The PDK used here is ASAP7 with modified .lib files: the timing, capacitance and power values were changed, while the .lef, .gds and wire RC files are unchanged. All results below are for the modified .lib, and differ from what the original PDK gives.

<file path="src/rtl/top.sv">
// RGB LED colour-wheel fader: hue/brightness sequencer feeding three shadowed PWM channels.
// Define LED_ACTIVE_HIGH_EN for active-high pins (pin = lit, reset drives 0); default is active-low.
module top #(
    parameter int unsigned PWM_INTERVAL     = 1200,
    parameter int unsigned INC_DEC_INTERVAL = 10000,
    parameter int unsigned INC_DEC_MAX      = 200
) (
    input  logic clk,
    input  logic rst,
    output logic RGB_R,
    output logic RGB_G,
    output logic RGB_B
);
    localparam int unsigned STEP = PWM_INTERVAL / INC_DEC_MAX;
    localparam int unsigned DW   = $clog2(PWM_INTERVAL + 1);
    localparam int unsigned PCW  = (PWM_INTERVAL > 1) ? $clog2(PWM_INTERVAL) : 1;
    localparam int unsigned TCW  = (INC_DEC_INTERVAL > 1) ? $clog2(INC_DEC_INTERVAL) : 1;
    localparam int unsigned IW   = (INC_DEC_MAX > 1) ? $clog2(INC_DEC_MAX) : 1;

`ifdef LED_ACTIVE_HIGH_EN
    localparam logic PIN_OFF = 1'b0;
`else
    localparam logic PIN_OFF = 1'b1;
`endif

    typedef enum logic [2:0] {S0, S1, S2, S3, S4, S5} seg_t;

    logic [TCW-1:0] r_step_cnt;
    logic [IW-1:0]  r_index;
    seg_t           r_seg;
    seg_t           w_seg_next;
    logic           w_tick;

    logic [PCW-1:0] r_pwm_cnt;
    logic [DW-1:0]  r_shadow_r, r_shadow_g, r_shadow_b;
    logic [DW-1:0]  w_rise, w_fall;
    logic [DW-1:0]  w_lvl_r, w_lvl_g, w_lvl_b;
    logic [DW-1:0]  w_duty_r, w_duty_g, w_duty_b;
    logic           w_period_start;
    logic           r_pin_r, r_pin_g, r_pin_b;

    assign w_tick = (r_step_cnt == TCW'(INC_DEC_INTERVAL - 1));

    // Step timer, brightness index and hue segment.
    always_ff @(posedge clk or negedge rst) begin
        if (!rst) begin
            r_step_cnt <= '0;
            r_index    <= '0;
            r_seg      <= S0;
        end else if (w_tick) begin
            r_step_cnt <= '0;
            if (r_index == IW'(INC_DEC_MAX - 1)) begin
                r_index <= '0;
                r_seg   <= w_seg_next;
            end else begin
                r_index <= r_index + IW'(1);
            end
        end else begin
            r_step_cnt <= r_step_cnt + TCW'(1);
        end
    end

    always_comb begin
        w_seg_next = S0;
        case (r_seg)
            S0:      w_seg_next = S1;
            S1:      w_seg_next = S2;
            S2:      w_seg_next = S3;
            S3:      w_seg_next = S4;
            S4:      w_seg_next = S5;
            S5:      w_seg_next = S0;
            default: w_seg_next = S0;
        endcase
    end

    assign w_rise = DW'(32'(r_index) * STEP);
    assign w_fall = DW'(PWM_INTERVAL) - w_rise;

    // Per-segment channel levels around the hue circle.
    always_comb begin
        w_lvl_r = '0;
        w_lvl_g = '0;
        w_lvl_b = '0;
        case (r_seg)
            S0: begin w_lvl_r = DW'(PWM_INTERVAL); w_lvl_g = w_rise; end
            S1: begin w_lvl_r = w_fall; w_lvl_g = DW'(PWM_INTERVAL); end
            S2: begin w_lvl_g = DW'(PWM_INTERVAL); w_lvl_b = w_rise; end
            S3: begin w_lvl_g = w_fall; w_lvl_b = DW'(PWM_INTERVAL); end
            S4: begin w_lvl_r = w_rise; w_lvl_b = DW'(PWM_INTERVAL); end
            S5: begin w_lvl_r = DW'(PWM_INTERVAL); w_lvl_b = w_fall; end
            default: ;
        endcase
    end

    // At period start the fresh level is used directly so the new width covers the whole period.
    assign w_period_start = (r_pwm_cnt == '0);
    assign w_duty_r = w_period_start ? w_lvl_r : r_shadow_r;
    assign w_duty_g = w_period_start ? w_lvl_g : r_shadow_g;
    assign w_duty_b = w_period_start ? w_lvl_b : r_shadow_b;

    always_ff @(posedge clk or negedge rst) begin
        if (!rst) begin
            r_pwm_cnt  <= '0;
            r_shadow_r <= '0;
            r_shadow_g <= '0;
            r_shadow_b <= '0;
            r_pin_r    <= PIN_OFF;
            r_pin_g    <= PIN_OFF;
            r_pin_b    <= PIN_OFF;
        end else begin
            r_pwm_cnt <= (r_pwm_cnt == PCW'(PWM_INTERVAL - 1)) ? '0 : r_pwm_cnt + PCW'(1);
            if (w_period_start) begin
                r_shadow_r <= w_lvl_r;
                r_shadow_g <= w_lvl_g;
                r_shadow_b <= w_lvl_b;
            end
            r_pin_r <= (DW'(r_pwm_cnt) < w_duty_r) ^ PIN_OFF;
            r_pin_g <= (DW'(r_pwm_cnt) < w_duty_g) ^ PIN_OFF;
            r_pin_b <= (DW'(r_pwm_cnt) < w_duty_b) ^ PIN_OFF;
        end
    end

    assign RGB_R = r_pin_r;
    assign RGB_G = r_pin_g;
    assign RGB_B = r_pin_b;

endmodule

</file>
<file path="config.mk">
export PLATFORM = asap7
export DESIGN_NAME = top
export DESIGN_NICKNAME = d
export VERILOG_FILES = /design/src/rtl/top.sv
export SDC_FILE = /design/constraint.sdc
export NUM_CORES = 1
export LEC_CHECK = 0
export ABC_CLOCK_PERIOD_IN_PS = 830
export BC_NLDM_LIB_FILES = /design/modified/asap7sc7p5t_AO_RVT_FF_nldm_211120.lib /design/modified/asap7sc7p5t_INVBUF_RVT_FF_nldm_220122.lib /design/modified/asap7sc7p5t_OA_RVT_FF_nldm_211120.lib /design/modified/asap7sc7p5t_SIMPLE_RVT_FF_nldm_211120.lib /design/modified/asap7sc7p5t_SEQ_RVT_FF_nldm_220123.lib
export BUFFER_PORTS_ARGS = -buffer_cell BUFx4_ASAP7_75t_R
export CORE_MARGIN = 2
export CORE_UTILIZATION = 60
export CORNER = BC
export DETAILED_ROUTE_END_ITERATION = 7
export PLACE_DENSITY = 0.79
export SLEW_MARGIN = 20
export SYNTH_ARGS = -nofsm -noshare
export SYNTH_HDL_FRONTEND = slang
export SYNTH_SLANG_ARGS = --single-unit
</file>
<file path="constraint.sdc">
# times in ps, capacitances in fF
create_clock -name clk -period 830 [get_ports clk]
set_input_delay 249 -clock clk [delete_from_list [all_inputs] [get_ports clk]]
set_output_delay 249 -clock clk [all_outputs]
set_load 1 [all_outputs]
</file>
<file path="asap7_excerpts/config.mk">
# Excerpt of asap7/config.mk
# A value set with ?= is a default, which the design's own settings replace.
export DONT_USE_CELLS          = *x1p*_ASAP7* *xp*_ASAP7*
export DONT_USE_CELLS          += SDF* ICG*
export PLACE_DENSITY ?= 0.60
export MIN_ROUTING_LAYER       ?= M2
export MIN_CLK_ROUTING_LAYER   ?= M4
export MAX_ROUTING_LAYER       ?= M7
</file>
<file path="asap7_excerpts/tech.lef">
# Excerpt of asap7/lef/asap7_tech_1x_201209.lef
LAYER M2
  TYPE ROUTING ;
  DIRECTION HORIZONTAL ;
  WIDTH 0.018 ;
  PITCH 0.045 0.036 ;
END M2
LAYER M3
  TYPE ROUTING ;
  DIRECTION VERTICAL ;
  PITCH 0.036 ;
  WIDTH 0.018 ;
END M3
LAYER M4
  TYPE ROUTING ;
  DIRECTION HORIZONTAL ;
  PITCH 0.048 ;
  WIDTH 0.024 ;
END M4
LAYER M5
  TYPE ROUTING ;
  DIRECTION VERTICAL ;
  PITCH 0.048 ;
  WIDTH 0.024 ;
END M5
LAYER M6
  TYPE ROUTING ;
  DIRECTION HORIZONTAL ;
  PITCH 0.064 ;
  WIDTH 0.032 ;
END M6
LAYER M7
  TYPE ROUTING ;
  DIRECTION VERTICAL ;
  PITCH 0.064 ;
  WIDTH 0.032 ;
  TYPE ROUTING ;
  DIRECTION VERTICAL ;
END M7
# Excerpt of asap7/lef/asap7sc7p5t_28_R_1x_220121a.lef
SITE asap7sc7p5t
  CLASS CORE ;
  SIZE 0.054 BY 0.270 ;
END asap7sc7p5t
</file>
<file path="asap7_excerpts/setRC.tcl">
# Excerpt of asap7/setRC.tcl
# kohm/um and fF/um, for estimates until the routed wires are extracted.
set_layer_rc -layer M2 -resistance 4.62311E-02 -capacitance 1.84542E-01
set_layer_rc -layer M3 -resistance 3.63251E-02 -capacitance 1.53955E-01
set_layer_rc -layer M4 -resistance 2.03083E-02 -capacitance 1.89434E-01
set_layer_rc -layer M5 -resistance 1.93005E-02 -capacitance 1.71593E-01
set_layer_rc -layer M6 -resistance 1.18619E-02 -capacitance 1.76146E-01
set_layer_rc -layer M7 -resistance 1.25311E-02 -capacitance 1.47030E-01
set_wire_rc -signal -resistance 3.23151E-02 -capacitance 1.73323E-01
set_wire_rc -clock -resistance 5.13971E-02 -capacitance 1.44549E-01
</file>
<file path="asap7_excerpts/modified/cells.lib">
/* modified .lib (not the original values) */
/* Excerpt of the modified library that the flow read. It holds, for a selection of cell families,
   the type with the most total area after synthesis (run 1). It also covers part of the worst setup
   path after synthesis (run 1). Some of that path's arcs have their delay table, with only the
   index points near the path's slews and loads. Where several tables fit an arc's edges, the
   slowest sets its delay; tables that set no delay on this path are left out. The other tables are
   samples, cut to their first index points. All files have the units and conditions of the first.
   Everything else is left out. */
/* /design/modified/asap7sc7p5t_AO_RVT_FF_nldm_211120.lib (modified) */
library (asap7sc7p5t_AO_RVT_FF_nldm_211120) {
  delay_model : table_lookup;
  capacitive_load_unit (1,ff);
  leakage_power_unit : "1pW";
  time_unit : "1ps";
  voltage_unit : "1V";
  input_threshold_pct_fall : 50;
  input_threshold_pct_rise : 50;
  nom_voltage : 0.77;
  output_threshold_pct_fall : 50;
  output_threshold_pct_rise : 50;
  slew_lower_threshold_pct_fall : 10;
  slew_lower_threshold_pct_rise : 10;
  slew_upper_threshold_pct_fall : 90;
  slew_upper_threshold_pct_rise : 90;
  lu_table_template (delay_template_7x7_x1) {
    variable_1 : input_net_transition;
    variable_2 : total_output_net_capacitance;
  }
  cell (AO21x1_ASAP7_75t_R) {
    area : 0.08748;
    leakage_power () {
      value : 68.0725;
    }
    pin (Y) {
      direction : output;
      function : "(A1 * A2) + (B)";
      max_capacitance : 46.08;
    }
    pin (A1) {
      direction : input;
      capacitance : 0.589008;
    }
    pin (A2) {
      direction : input;
      capacitance : 0.602464;
    }
    pin (B) {
      direction : input;
      capacitance : 0.60274;
    }
  }
  cell (AO32x2_ASAP7_75t_R) {
    area : 0.13122;
    pin (Y) {
      direction : output;
      function : "(A1 * A2 * A3) + (B1 * B2)";
      max_capacitance : 92.16;
      timing () {
        related_pin : "A1";
        timing_sense : positive_unate;
        timing_type : combinational;
        when : "(A2 * A3 * !B1 * !B2)";
        cell_rise (delay_template_7x7_x1) {
          index_1 ("5, 10, 20, 40");
          index_2 ("1.44, 2.88, 5.76");
          values ( \
            "18.6638, 21.2966, 25.6479", \
            "19.838, 22.4635, 26.817", \
            "22.462, 25.0788, 29.4218", \
            "26.7857, 29.4323, 33.8151" \
          );
        }
      }
    }
    pin (A1) {
      direction : input;
      capacitance : 0.533826;
    }
    pin (A2) {
      direction : input;
      capacitance : 0.446067;
    }
    pin (A3) {
      direction : input;
      capacitance : 0.491354;
    }
    pin (B1) {
      direction : input;
      capacitance : 0.462991;
    }
    pin (B2) {
      direction : input;
      capacitance : 0.421449;
    }
  }
}
/* /design/modified/asap7sc7p5t_INVBUF_RVT_FF_nldm_220122.lib (modified) */
library (asap7sc7p5t_INVBUF_RVT_FF_nldm_211120) {
  lu_table_template (delay_template_7x7_x1) {
    variable_1 : input_net_transition;
    variable_2 : total_output_net_capacitance;
  }
  cell (BUFx2_ASAP7_75t_R) {
    area : 0.0729;
    leakage_power () {
      value : 79.1505;
    }
    pin (Y) {
      direction : output;
      function : "A";
      max_capacitance : 92.16;
    }
    pin (A) {
      direction : input;
      capacitance : 0.565501;
    }
  }
  cell (BUFx6f_ASAP7_75t_R) {
    area : 0.1458;
    pin (Y) {
      direction : output;
      function : "A";
      max_capacitance : 184.32;
      timing () {
        related_pin : "A";
        timing_sense : positive_unate;
        timing_type : combinational;
        cell_rise (delay_template_7x7_x1) {
          index_1 ("10, 20, 40");
          index_2 ("2.88, 5.76, 11.52, 23.04");
          values ( \
            "19.0052, 21.5235, 25.8624, 33.8979", \
            "22.7827, 25.3301, 29.6878, 37.7721", \
            "27.9578, 30.5766, 35.0435, 43.1249" \
          );
        }
      }
    }
    pin (A) {
      direction : input;
      capacitance : 1.3065;
    }
  }
  cell (INVx1_ASAP7_75t_R) {
    area : 0.04374;
    leakage_power () {
      value : 32.6162;
    }
    pin (Y) {
      direction : output;
      function : "!A";
      max_capacitance : 46.08;
      timing () {
        related_pin : "A";
        timing_sense : negative_unate;
        timing_type : combinational;
        cell_rise (delay_template_7x7_x1) {
          index_1 ("5, 10");
          index_2 ("0.72, 1.44, 2.88");
          values ( \
            "6.28063, 8.66876, 13.3451", \
            "8.06795, 10.7023, 15.3576" \
          );
        }
      }
    }
    pin (A) {
      direction : input;
      capacitance : 0.752088;
    }
  }
}
/* /design/modified/asap7sc7p5t_OA_RVT_FF_nldm_211120.lib (modified) */
library (asap7sc7p5t_OA_RVT_FF_nldm_211120) {
  lu_table_template (delay_template_7x7_x1) {
    variable_1 : input_net_transition;
    variable_2 : total_output_net_capacitance;
  }
  cell (OA21x2_ASAP7_75t_R) {
    area : 0.10206;
    leakage_power () {
      value : 163.382;
    }
    pin (Y) {
      direction : output;
      function : "(A1 * B) + (A2 * B)";
      max_capacitance : 92.16;
      timing () {
        related_pin : "A1";
        timing_sense : positive_unate;
        timing_type : combinational;
        cell_rise (delay_template_7x7_x1) {
          index_1 ("5, 10, 20");
          index_2 ("1.44, 2.88");
          values ( \
            "21.7765, 25.3", \
            "23.8113, 27.3356", \
            "27.7126, 31.2006" \
          );
        }
      }
    }
    pin (A1) {
      direction : input;
      capacitance : 0.507053;
    }
    pin (A2) {
      direction : input;
      capacitance : 0.531762;
    }
    pin (B) {
      direction : input;
      capacitance : 0.521783;
    }
  }
}
/* /design/modified/asap7sc7p5t_SIMPLE_RVT_FF_nldm_211120.lib (modified) */
library (asap7sc7p5t_SIMPLE_RVT_FF_nldm_250407) {
  lu_table_template (delay_template_7x7) {
    variable_1 : input_net_transition;
    variable_2 : total_output_net_capacitance;
  }
  power_lut_template (power_template_7x7) {
    variable_1 : input_transition_time;
    variable_2 : total_output_net_capacitance;
  }
  cell (AND2x2_ASAP7_75t_R) {
    area : 0.08748;
    cell_leakage_power : 97.7868;
    leakage_power () {
      value : 97.7868;
    }
    pin (Y) {
      direction : output;
      function : "(A * B)";
      max_capacitance : 92.16;
      internal_power () {
        related_pin : "B";
        rise_power (power_template_7x7) {
          index_1 ("5, 10");
          index_2 ("1.44, 2.88, 5.76");
          values ( \
            "0.410007, 0.423698, 0.436876", \
            "0.403807, 0.415775, 0.430286" \
          );
        }
      }
    }
    pin (A) {
      direction : input;
      capacitance : 0.605114;
    }
    pin (B) {
      direction : input;
      capacitance : 0.617402;
    }
  }
  cell (AND3x2_ASAP7_75t_R) {
    area : 0.10206;
    pin (Y) {
      direction : output;
      function : "(A * B * C)";
      max_capacitance : 92.16;
      timing () {
        related_pin : "A";
        timing_sense : positive_unate;
        timing_type : combinational;
        cell_rise (delay_template_7x7) {
          index_1 ("20, 40, 80");
          index_2 ("1.44, 2.88");
          values ( \
            "39.8539, 44.7159", \
            "47.2466, 52.1974", \
            "57.508, 62.4719" \
          );
        }
      }
    }
    pin (A) {
      direction : input;
      capacitance : 0.699915;
    }
    pin (B) {
      direction : input;
      capacitance : 0.655198;
    }
    pin (C) {
      direction : input;
      capacitance : 0.690704;
    }
  }
  cell (MAJx2_ASAP7_75t_R) {
    area : 0.13122;
    cell_leakage_power : 111.202;
    leakage_power () {
      value : 111.202;
    }
    pin (Y) {
      direction : output;
      function : "(A * B) + (A * C) + (B * C)";
      max_capacitance : 92.16;
      timing () {
        related_pin : "C";
        timing_sense : positive_unate;
        timing_type : combinational;
        when : "(A * !B)";
        cell_rise (delay_template_7x7) {
          index_1 ("5, 10, 20");
          index_2 ("1.44, 2.88");
          values ( \
            "18.8691, 21.7161", \
            "20.0734, 22.9187", \
            "22.1889, 25.0383" \
          );
        }
      }
    }
    pin (A) {
      direction : input;
      capacitance : 0.567677;
    }
    pin (B) {
      direction : input;
      capacitance : 1.0756;
    }
    pin (C) {
      direction : input;
      capacitance : 0.926272;
    }
  }
  cell (NAND2x1_ASAP7_75t_R) {
    area : 0.08748;
    cell_leakage_power : 89.818;
    leakage_power () {
      value : 89.818;
    }
    pin (Y) {
      direction : output;
      function : "(!A) + (!B)";
      max_capacitance : 46.08;
      timing () {
        related_pin : "A";
        timing_sense : negative_unate;
        timing_type : combinational;
        cell_rise (delay_template_7x7) {
          index_1 ("5, 10, 20");
          index_2 ("0.72, 1.44, 2.88");
          values ( \
            "7.44474, 9.36691, 13.1033", \
            "9.01822, 10.9519, 14.7137", \
            "11.8025, 14.1033, 18.0134" \
          );
        }
      }
    }
    pin (A) {
      direction : input;
      capacitance : 0.863184;
    }
    pin (B) {
      direction : input;
      capacitance : 0.86444;
    }
  }
  cell (NOR2x1_ASAP7_75t_R) {
    area : 0.08748;
    cell_leakage_power : 38.992;
    leakage_power () {
      value : 38.992;
    }
    pin (Y) {
      direction : output;
      function : "(!A * !B)";
      max_capacitance : 46.08;
      timing () {
        related_pin : "A";
        timing_sense : negative_unate;
        timing_type : combinational;
        cell_rise (delay_template_7x7) {
          index_1 ("5, 10");
          index_2 ("0.72, 1.44");
          values ( \
            "10.5712, 13.5144", \
            "12.47, 15.5072" \
          );
        }
      }
    }
    pin (A) {
      direction : input;
      capacitance : 0.81708;
    }
    pin (B) {
      direction : input;
      capacitance : 0.828143;
    }
  }
  cell (OR3x1_ASAP7_75t_R) {
    area : 0.08748;
    cell_leakage_power : 55.3331;
    leakage_power () {
      value : 55.3331;
    }
    pin (Y) {
      direction : output;
      function : "(A) + (B) + (C)";
      max_capacitance : 46.08;
      timing () {
        related_pin : "A";
        timing_sense : positive_unate;
        timing_type : combinational;
        cell_rise (delay_template_7x7) {
          index_1 ("5, 10, 20");
          index_2 ("0.72, 1.44, 2.88");
          values ( \
            "8.78727, 10.6182, 14.0499", \
            "10.0251, 11.8584, 15.2967", \
            "11.716, 13.5756, 17.061" \
          );
        }
      }
    }
    pin (A) {
      direction : input;
      capacitance : 0.568715;
    }
    pin (B) {
      direction : input;
      capacitance : 0.533473;
    }
    pin (C) {
      direction : input;
      capacitance : 0.562253;
    }
  }
  cell (TIEHIx1_ASAP7_75t_R) {
    area : 0.04374;
    cell_leakage_power : 1.25403;
    leakage_power () {
      value : 1.25403;
    }
    pin (H) {
      direction : output;
      function : "1";
    }
  }
  cell (XNOR2x2_ASAP7_75t_R) {
    area : 0.16038;
    cell_leakage_power : 209.936;
    leakage_power () {
      value : 209.936;
    }
    pin (Y) {
      direction : output;
      function : "(A * B) + (!A * !B)";
      max_capacitance : 92.16;
      timing () {
        related_pin : "A";
        timing_sense : non_unate;
        timing_type : combinational;
        cell_rise (delay_template_7x7) {
          index_1 ("5, 10");
          index_2 ("1.44, 2.88");
          values ( \
            "20.9427, 23.2327", \
            "22.1096, 24.4051" \
          );
        }
      }
      internal_power () {
        related_pin : "B";
        rise_power (power_template_7x7) {
          index_1 ("5, 10");
          index_2 ("1.44, 2.88");
          values ( \
            "1.17876, 1.19736", \
            "1.1675, 1.18499" \
          );
        }
      }
    }
    pin (A) {
      direction : input;
      capacitance : 1.16882;
    }
    pin (B) {
      direction : input;
      capacitance : 1.09549;
    }
  }
}
/* /design/modified/asap7sc7p5t_SEQ_RVT_FF_nldm_220123.lib (modified) */
library (asap7sc7p5t_SEQ_RVT_FF_nldm_220123) {
  lu_table_template (delay_template_7x7) {
    variable_1 : input_net_transition;
    variable_2 : total_output_net_capacitance;
  }
  power_lut_template (passive_power_template_7x1) {
    variable_1 : input_transition_time;
  }
  cell (DFFASRHQNx1_ASAP7_75t_R) {
    area : 0.37908;
    leakage_power () {
      value : 295.54;
    }
    pin (QN) {
      direction : output;
      function : "IQN";
      max_capacitance : 46.08;
      timing () {
        related_pin : "CLK";
        timing_sense : non_unate;
        timing_type : rising_edge;
        cell_rise (delay_template_7x7) {
          index_1 ("5, 10, 20");
          index_2 ("2.88, 5.76");
          values ( \
            "70.3842, 85.0948", \
            "72.7068, 87.4143", \
            "76.8225, 91.5346" \
          );
        }
      }
    }
    pin (CLK) {
      direction : input;
      capacitance : 0.382396;
      internal_power () {
        when : "(!D * !RESETN * !SETN * !QN)";
        rise_power (passive_power_template_7x1) {
          index_1 ("5, 10");
          values ( \
            "0.22077, 0.217576" \
          );
        }
      }
    }
    pin (D) {
      direction : input;
      capacitance : 0.473806;
    }
    pin (RESETN) {
      direction : input;
      capacitance : 0.610211;
    }
    pin (SETN) {
      direction : input;
      capacitance : 0.88499;
    }
    ff (IQN,IQNN) {
      clear : "!SETN";
      clocked_on : "CLK";
      next_state : "!D";
      preset : "!RESETN";
    }
  }
}
</file>
The following results are with the modified .lib, not the original.
The excerpt's cells in the synthesized netlist (run 1) --
Instances and area:
- DFFASRHQNx1 | count 72, total area 27.294 um2
- XNOR2x2 | count 22, total area 3.528 um2
- AND2x2 | count 36, total area 3.149 um2
- AO21x1 | count 33, total area 2.887 um2
- NAND2x1 | count 33, total area 2.887 um2
- OR3x1 | count 32, total area 2.799 um2
- INVx1 | count 55, total area 2.406 um2
- OA21x2 | count 21, total area 2.143 um2
- BUFx2 | count 22, total area 1.604 um2
- NOR2x1 | count 11, total area 0.962 um2
- MAJx2 | count 6, total area 0.787 um2
- BUFx6f | count 5, total area 0.729 um2
- AO32x2 | count 1, total area 0.131 um2
- AND3x2 | count 1, total area 0.102 um2
- TIEHIx1 | count 1, total area 0.044 um2
- other types (30) | count 179, total area 23.036 um2
- all cells | count 530, total area 74.489 um2

Worst setup path after synthesis (run 1), arc by arc --
OpenSTA, ideal clock, no wires.
Start of the path: path kind register -> register, launch clock arrival 0.0 ps
Arcs:
- DFFASRHQNx1 | arc CLK -> QN, edge in and out rise -> rise, slew at the input 0.0 ps, fanout 8, load capacitance 4.85 fF, cell delay 78.1 ps
- AND4x2 | arc A -> Y, edge in and out rise -> rise, slew at the input 58.8 ps, fanout 3, load capacitance 2.97 fF, cell delay 65.4 ps
- AND3x2 | arc A -> Y, edge in and out rise -> rise, slew at the input 29.4 ps, fanout 3, load capacitance 2.17 fF, cell delay 45.8 ps
- BUFx6f | arc A -> Y, edge in and out rise -> rise, slew at the input 21.9 ps, fanout 10, load capacitance 6.30 fF, cell delay 26.2 ps
- AND3x1 | arc A -> Y, edge in and out rise -> rise, slew at the input 15.0 ps, fanout 1, load capacitance 0.53 fF, cell delay 29.9 ps
- AO32x2 | arc A1 -> Y, edge in and out rise -> rise, slew at the input 13.6 ps, fanout 3, load capacitance 1.98 fF, cell delay 21.8 ps
- AND4x1 | arc A -> Y, edge in and out rise -> rise, slew at the input 11.9 ps, fanout 1, load capacitance 0.90 fF, cell delay 35.7 ps
- AO211x2 | arc C -> Y, edge in and out rise -> rise, slew at the input 19.1 ps, fanout 1, load capacitance 0.54 fF, cell delay 16.8 ps
- AO221x1 | arc B1 -> Y, edge in and out rise -> rise, slew at the input 6.3 ps, fanout 1, load capacitance 0.92 fF, cell delay 16.4 ps
- MAJx2 | arc C -> Y, edge in and out rise -> rise, slew at the input 10.3 ps, fanout 1, load capacitance 0.92 fF, cell delay 19.1 ps
- MAJx2 | arc C -> Y, edge in and out rise -> rise, slew at the input 8.9 ps, fanout 1, load capacitance 0.47 fF, cell delay 17.9 ps
End of the path: data arrival time 373.2 ps, required time 807.6 ps, setup slack 434.4 ps

The following results are with the modified .lib, not the original.
==> results of run 1 <==
[per-layer routing]
layer	part of all wire [%]	track usage [%]
M7	0	0
M6	0	0
M5	1.4	1.63
M4	8.1	1.39
M3	52	15.1
M2	38	16.7
[cell usage after synthesis, types with 12 or more instances]
cell type	n
BUFx2	22
OAI21x1	17
OA211x2	13
OR3x1	32
AO21x1	33
DFFASRHQNx1	72
OA21x2	21
INVx1	55
AOI21x1	12
XNOR2x2	22
NAND2x1	33
AND2x2	36
AND3x1	20
[registers in the layout, indices dropped and copies added, names as in the netlist]
| name | cells |
|---|---|
| r_shadow_g | 11 |
| r_seg | 3 |
| r_index | 8 |
| RGB_G | 1 |
| r_shadow_b | 11 |
| r_shadow_r | 11 |
| r_step_cnt | 14 |
| r_pwm_cnt | 11 |
| RGB_B | 1 |
| RGB_R | 1 |
[path summary, 6_finish.rpt]
check,end,startpoint
min in group asynchronous,r_shadow_g[0]$_DFF_PN0_,rst
worst max register to register,RGB_R$_DFF_PN1_,r_index[3]$_DFFE_PN0P_
worst max-delay path,RGB_R$_DFF_PN1_,r_index[3]$_DFFE_PN0P_
worst min register to register,r_shadow_g[9]$_DFF_PN0_,r_shadow_g[9]$_DFF_PN0_
worst min-delay path,r_shadow_g[9]$_DFF_PN0_,r_shadow_g[9]$_DFF_PN0_
max in group asynchronous,RGB_B$_DFF_PN1_,rst
[layout by cell type (no fill, tap or decap), types with 6 or more instances in the layout]
cell and n:
MAJx2 6, OA211x2 13, TIEHIx1 72, XNOR2x2 22, AND4x1 10, NOR2x1 11
DFFASRHQNx1 72, AO32x1 8, BUFx4 13, OR2x2 11, AOI211x1 8, NAND2x1 33
NOR3x1 6, OR3x1 32, OA21x2 21, AO221x1 8, AND3x1 20, AOI21x1 12
OR4x1 8, AO21x1 33, INVx1 57, XOR2x2 9, OAI21x1 17, AND2x2 36
[where the power goes]
| part | internal (mW) | switching (mW) |
|---|---|---|
| clock network | 0.0221 | 0.0402 |
| registers | 0.0508 | 0 |
| logic | 0.000100 | 0.00437 |
[logic make-up after synthesis]
family	synth area share, %
simple gates	22.7
compound gates	25.1
buf+inv	7.54
flops	36.6
xor+xnor	6.91
fa+ha+maj	1.06
other cells	0.0587
[area by class of cell]
class | count | area, sq um | area share (%)
multi-input combinational | 366 | 41.5 | 52.8
sequential | 72 | 27.3 | 34.7
tie | 72 | 3.15 | 4.00
inverter | 55 | 2.41 | 3.06
tap | 80 | 2.33 | 2.97
clock buffer | 11 | 1.15 | 1.46
timing repair buffer | 5 | 0.496 | 0.630
clock inverter | 5 | 0.292 | 0.371
[worst register-to-register path: cells and delay by family, from the launching register on]
family / cells / stage delay, ps
AOI/OAI and AO/OA: 4 / 106
DFF: 1 / 152
xor gates and xnor gates: 1 / 25
and+or+nand+nor: 3 / 166
adders and majority gates: 2 / 43
==> flow_summary.ini, run 1 <==
[status]
status = finished, final reports clean

[cells_and_area]
fin_cells = 666
final_area_sq_um = 78.7
final_util_pct = 65.8
drive_above_1_share_pct = 26.6
synthToLayoutAreaGrowth_pct = 5.60
nets = 583
fillers = 617
antenna_cells = 0

[setup_path]
path_depth = 10
r2r_setup_slack_ps = 336
cp-end-kind = register
crit_path_cell_trace = NOR2x1 -> AND3x1 -> AOI211x1 -> AND5x2 -> XOR2x1 -> AOI221x1 -> OA222x2 -> AO221x1 -> MAJx2 -> MAJx2
worstPathArrival_ps = 562
critical_path.max_fanout = 25
critPathMaxStageDelay_ps = 152
start_kind = register
cp_top_family = simple AND/OR/NAND/NOR gates
cpMaxStageDelayCell = DFFASRHQNx1
worstSetupPathType = register to register
critPathBufInv = 0
required_ps = 898
rr_worst_depth = 10
crit_top_cell = MAJx2

[die]
start_util_pct = 62.3
core_region_area_sq_um = 120
rows = 40
die_height_um = 15.1
fp.dieArea_sq_um = 229
io-pin-count = 5
dieWidth_um = 15.1

[detailed_routing]
ant_nets = 0
wl_per_cell_um = 2.01
viasPerCell = 7.66
wirelength_um = 1340
remaining_drc_errors = 0
wl_m2_um = 509
drtPass1Iterations = 4
vias = 5101
wl_m3_um = 702
drt_iter0_markers = 156
dr_wl_m4_um = 109

[sta]
fin_crit_sh_pct = 59.5
finalMaxSlewViolations = 0
maxSlewHeadroom_pct = 36.0
setup_viol_count_final = 0
rsz0062_at_grt = false
period_needed_ps = 494
timing.hold.ws_ps = 54.1
worst_slack_ps = 336
setup-tns-final_ps = 0
max_freq_mhz = 2030
finClkSkew_ps = 4.47
hold_viol = 0
tightest_slew_ps = 205

[hold_path]
hold_path.class = register to register
min_path_cells = 1

[logic_synthesis]
yosys.cell_types.count = 45
ys_seq_area_share_pct = 36.6
syn-mean-instance-area_sq_um = 0.141
yosys.area.top_type = DFFASRHQNx1
syn-instance-count = 530
synth_top_area_share_pct = 36.6
netlist_area_sq_um = 74.5
synth_ff_type = DFFASRHQNx1
ys_ff_latch = 72
ys_top_cells_by_area = DFFASRHQNx1 37%, XNOR2x2 4.7%, AND2x2 4.2%, AO21x1 3.9%, NAND2x1 3.9%
synthArstFlopShare_pct = 100
yosys_warnings = 1

[place]
pre_cts_slack_ps = 344
io_buffers = 4
placed_area_sq_um = 77.2
dp_cells = 650
gp_congestion = 0.578
dp_hpwl_um = 980

[global_route]
overflow = 0
grt_use_total_pct = 7.19
grt_pass1_vias = 4589
grt_pass1_wl_um = 2200
grt_max_degree = 73

[clocking]
tritoncts = built
numCtsBuffers = 9
cts.reportedPaths.clkPinSlew_ps = 24
h-tree-depth = 3
cts_root_buf = BUFx4
clk_path_buf_depth = 2
cts_sinks = 72
clock_latency_ps = 71
cts_resized = 0
postCtsSetupBuffers = 0
ctsHoldBuffers = 0

[pwr]
p_per_area_mw_per_mm2 = 1500
peakVddDrop_mv = 0.953
p_leak_nw = 49.8
power_uw = 118

[job]
cap_violations = 0
No activity file was read; power rests on OpenSTA's default activity.
==> run 2: changes to the inputs <==
Settings changed: ABC_CLOCK_PERIOD_IN_PS 830 to 483.
Clock period 830 ps to 483 ps, I/O delays scaled along.
The following results are with the modified .lib, not the original.
==> flow_summary.ini, run 2 (synthesis results as in run 1) <==
[detailed_routing]
ant_nets = 0
viasPerCell = 7.51
dr_wl_m4_um = 129
wl_m3_um = 712
drt_iter0_markers = 203
drtPass1Iterations = 4
vias = 5188
wl_per_cell_um = 2.01
remaining_drc_errors = 0
wirelength_um = 1390
wl_m2_um = 521

[clocking]
cts_root_buf = BUFx4
postCtsSetupBuffers = 0
clk_path_buf_depth = 2
cts_sinks = 72
h-tree-depth = 3
ctsHoldBuffers = 0
clock_latency_ps = 71
tritoncts = built
cts_resized = 0
numCtsBuffers = 9
cts.reportedPaths.clkPinSlew_ps = 24

[pwr]
p_leak_nw = 53.1
p_per_area_mw_per_mm2 = 2460
power_uw = 199
peakVddDrop_mv = 1.95

[die]
core_region_area_sq_um = 120
rows = 40
io-pin-count = 5
dieWidth_um = 15.1
fp.dieArea_sq_um = 229
die_height_um = 15.1
start_util_pct = 62.3

[sta]
max_freq_mhz = 2280
fin_crit_sh_pct = 90.7
finClkSkew_ps = 4.30
hold_viol = 0
timing.hold.ws_ps = 52.9
rsz0062_at_grt = false
period_needed_ps = 438
setup-tns-final_ps = 0
tightest_slew_ps = 163
finalMaxSlewViolations = 0
maxSlewHeadroom_pct = 49.1
setup_viol_count_final = 0

[setup_path]
worstPathArrival_ps = 507
crit_top_cell = MAJx2
r2r_setup_slack_ps = 45
critical_path.max_fanout = 11
rr_worst_depth = 11
r2r-start = r_index[3]$_DFFE_PN0P_
worstReg2RegEnd = RGB_R$_DFF_PN1_
critPathMaxStageDelay_ps = 109
start_kind = register
worstSetupPathType = register to register
required_ps = 552
cpMaxStageDelayCell = DFFASRHQNx1
crit_path_cell_trace = BUFx3 -> OR3x1 -> AND2x2 -> NAND3x1 -> AND5x2 -> XOR2x1 -> AOI221x1 -> OA222x2 -> AO221x1 -> MAJx2 -> MAJx2
cp-end-kind = register

[status]
status = finished, final reports clean

[place]
io_buffers = 4
gp_congestion = 0.593
dp_hpwl_um = 1030

[hold_path]
min_to = r_shadow_g[7]$_DFF_PN0_
min_path_cells = 1
min_from = r_shadow_g[7]$_DFF_PN0_
hold_path.class = register to register

[cells_and_area]
antenna_cells = 0
largest_register_ffs = 14
ff_latch_area_sq_um = 27.3
top_register = r_step_cnt
nets = 609
fillers = 641
final_cell_mix = 72 x DFFASRHQNx1, 72 x TIEHIx1, 57 x INVx1, 36 x AND2x2
drive_above_1_share_pct = 29.6
multi_input_area_sq_um = 41.5
synthToLayoutAreaGrowth_pct = 8.65

[global_route]
grt_pass1_vias = 4717
grt_max_degree = 73
grt_pass1_wl_um = 2280
overflow = 0
grt_use_total_pct = 7.37

[job]
cap_violations = 0
-- run 2: cell types whose count changed in the layout (fill, tap and decap cells not counted), sizes merged --
cell / delta
BUF: +27
INV: -2
-- run 2: worst max path at each step --
stage | cells past startpoint | to | slack [ps] | from
floorplan | 10 | RGB_R$_DFF_PN1_ | 87 | r_pwm_cnt[0]$_DFF_PN0_
global placement | 11 | RGB_R$_DFF_PN1_ | 57 | r_index[3]$_DFFE_PN0P_
detailed placement | 11 | RGB_R$_DFF_PN1_ | 51 | r_index[3]$_DFFE_PN0P_
CTS | 11 | RGB_R$_DFF_PN1_ | 47 | r_index[3]$_DFFE_PN0P_
global route | 11 | RGB_R$_DFF_PN1_ | 33 | r_index[3]$_DFFE_PN0P_
finish | 11 | RGB_R$_DFF_PN1_ | 45 | r_index[3]$_DFFE_PN0P_
-- run 2: metrics by stage --
step	setup slack [ps]	cells	util, %	area (sq um)
3_3_place_gp	56.6	676	66.5	79.5
6_report	44.7	691	67.7	80.9
3_5_place_dp	51.4	676	66.5	79.5
4_1_cts	46.8	691	67.7	80.9
5_1_grt	33.0	691	67.7	80.9
2_1_floorplan	87.4	601	-	77.6
-- run 2: report_power, final --
group | internal (mW) | switching (mW) | leakage [nW]
sequential | 0.0873 | 0 | 11.7
clock | 0.0378 | 0.0661 | 0.903
combinational | 0.000172 | 0.00766 | 40.5
total | 0.125 | 0.0737 | 53.1
-- run 2: critical path, delay by kind of cell (launching register included) --
kind,cells,cell delay [ps]
buffers and inverters,1,48
flip-flops,1,109
AO/OA/AOI/OAI,3,81
adder cells (fa/ha/maj),2,43
XOR/XNOR,1,24
AND/OR/NAND/NOR,4,127
-- run 2: layout make-up --
class	instances	share of cell area, %
clock inverter	3	0.198
tie	72	3.89
clock buffer	12	1.51
tap	80	2.88
inverter	55	2.97
timing repair buffer	31	3.49
sequential	72	33.7
multi-input combinational	366	51.3
-- run 2: per-layer routing --
layer	global-route usage (%)	part of all wire, %	vias up
M7	0	0	-
M6	0	0	0
M5	1.51	1.6	0
M4	1.68	9.3	28
M3	15.0	51	286
M2	17.5	38	2921
M1	-	-	1953
==> run 3: changes to the inputs <==
Settings changed: GPL_TIMING_DRIVEN from default to 0.
The following results are with the modified .lib, not the original.
==> flow_summary.ini, run 3 (synthesis results as in run 1) <==
[sta]
tightest_slew_ps = 157
max_freq_mhz = 2320
period_needed_ps = 430
maxSlewHeadroom_pct = 51.1
fin_crit_sh_pct = 89.1
hold_viol = 0
worst_slack_ps = 52.6
finalMaxSlewViolations = 0
setup-tns-final_ps = 0
setup_viol_count_final = 0
finClkSkew_ps = 4.60
rsz0062_at_grt = false

[clocking]
clock_latency_ps = 71
cts_root_buf = BUFx4
tritoncts = built
postCtsSetupBuffers = 0
clk_path_buf_depth = 2
h-tree-depth = 3
numCtsBuffers = 9
cts.reportedPaths.clkPinSlew_ps = 22
cts_resized = 0
cts_sinks = 72
ctsHoldBuffers = 0

[cells_and_area]
fillers = 598
final_area_sq_um = 81.8
synthToLayoutAreaGrowth_pct = 9.75
final_cell_mix = 72 x DFFASRHQNx1, 72 x TIEHIx1, 55 x INVx1, 36 x AND2x2
final_util_pct = 68.4
fin_cells = 700
largest_register_ffs = 14
top_register = r_step_cnt
nets = 618
drive_above_1_share_pct = 31.0
antenna_cells = 0
multi_input_area_sq_um = 41.5
ff_latch_area_sq_um = 27.3

[place]
io_buffers = 4
dp_hpwl_um = 1070
gp_congestion = 0.567
dp_cells = 685
pre_cts_slack_ps = 60.1
placed_area_sq_um = 80.3

[setup_path]
crit_start = r_pwm_cnt[0]$_DFF_PN0_
critical_path.max_fanout = 10
start_kind = register
r2r-start = r_pwm_cnt[0]$_DFF_PN0_
cp-end-kind = register
cp_top_family = simple AND/OR/NAND/NOR gates
required_ps = 536
cpMaxStageDelayCell = DFFASRHQNx1
worstSetupPathType = register to register
crit_top_cell = MAJx2
critPathBufInv = 1
critPathMaxStageDelay_ps = 94
worstPathArrival_ps = 483
crit_path_cell_trace = AND4x2 -> AND3x2 -> BUFx6f -> AND3x1 -> AO32x2 -> AND4x1 -> AO211x2 -> AO221x1 -> MAJx2 -> MAJx2

[die]
dieWidth_um = 15.1
io-pin-count = 5
rows = 40
start_util_pct = 62.3
fp.dieArea_sq_um = 229
core_region_area_sq_um = 120
die_height_um = 15.1

[detailed_routing]
remaining_drc_errors = 0
drtPass1Iterations = 4
wl_per_cell_um = 2.02
drt_iter0_markers = 148
wirelength_um = 1420
viasPerCell = 7.59
vias = 5310
dr_wl_m4_um = 140
wl_m2_um = 513
ant_nets = 0
wl_m3_um = 744

[hold_path]
hold_path.class = register to register
min_from = r_shadow_g[7]$_DFF_PN0_

[pwr]
peakVddDrop_mv = 1.36
p_leak_nw = 54.1
p_per_area_mw_per_mm2 = 2430

[global_route]
overflow = 0
grt_pass1_wl_um = 2330
grt_use_total_pct = 7.58
grt_max_degree = 73
grt_pass1_vias = 4698

[job]
cap_violations = 0

[status]
status = finished, final reports clean
==> run 3: changes by cell type in the layout (fill, tap and decap cells not counted) <==
cell,previous run,this run
BUFx2,1,24
BUFx3,26,6
BUFx6f,1,5
BUFx4f,2,5
INVx1,57,55
INVx2,0,2
INVx3,1,0
==> run 3: per-stage QoR <==
stage / total power [mW] / hold slack, ps
floorplan: 0.0942 / 50.9
detailed placement: 0.0978 / 52.4
global placement: 0.0978 / 52.9
CTS: 0.199 / 54.7
finish: 0.198 / 55.7
global route: 0.208 / 56.4
==> run 3: layer usage <==
metal | vias up | share of wire, % | GRT usage, %
M7 | - | 0 | 0
M6 | 0 | 0 | 0
M5 | 0 | 1.4 | 1.58
M4 | 39 | 9.9 | 1.46
M3 | 346 | 53 | 16.0
M2 | 2954 | 36 | 17.6
M1 | 1971 | - | -
==> run 3: final cells by class <==
| class | count | share of cell area, % |
|---|---|---|
| buffer | 36 | 3.92 |
| clock buffer | 13 | 1.59 |
| clock inverter | 2 | 0.143 |
| inverter | 55 | 2.94 |
| multi-input combinational | 366 | 50.8 |
| sequential | 72 | 33.4 |
| tap | 80 | 2.85 |
| tie | 72 | 3.85 |
| timing repair buffer | 4 | 0.499 |
==> run 3: final timing paths <==
path	end	slack [ps]	depth (start not counted)
worst max register to register	RGB_R$_DFF_PN1_	53	10
worst min-delay path	r_shadow_g[7]$_DFF_PN0_	56	1
max in group asynchronous	RGB_B$_DFF_PN1_	309	1
min in group asynchronous	r_pwm_cnt[1]$_DFF_PN0_	95	1
worst min register to register	r_shadow_g[7]$_DFF_PN0_	56	1
worst max-delay path	RGB_R$_DFF_PN1_	53	10
==> run 3: report_power, final <==
| group | internal, mW | switching [mW] | leakage, nW |
|---|---|---|---|
| Sequential | 0.0873 | 0 | 11.7 |
| Clock | 0.0386 | 0.0646 | 0.926 |
| Combinational | 0.000172 | 0.00757 | 41.5 |
==> run 3: worst reg2reg max path, delay by kind of cell, from the launching register on <==
| family | cells | stage delay (ps) |
|---|---|---|
| AND/OR/NAND/NOR | 4 | 192 |
| flip-flops | 1 | 94 |
| AO/OA/AOI/OAI | 3 | 60 |
| adder cells (fa/ha/maj) | 2 | 38 |
| buffers and inverters | 1 | 29 |
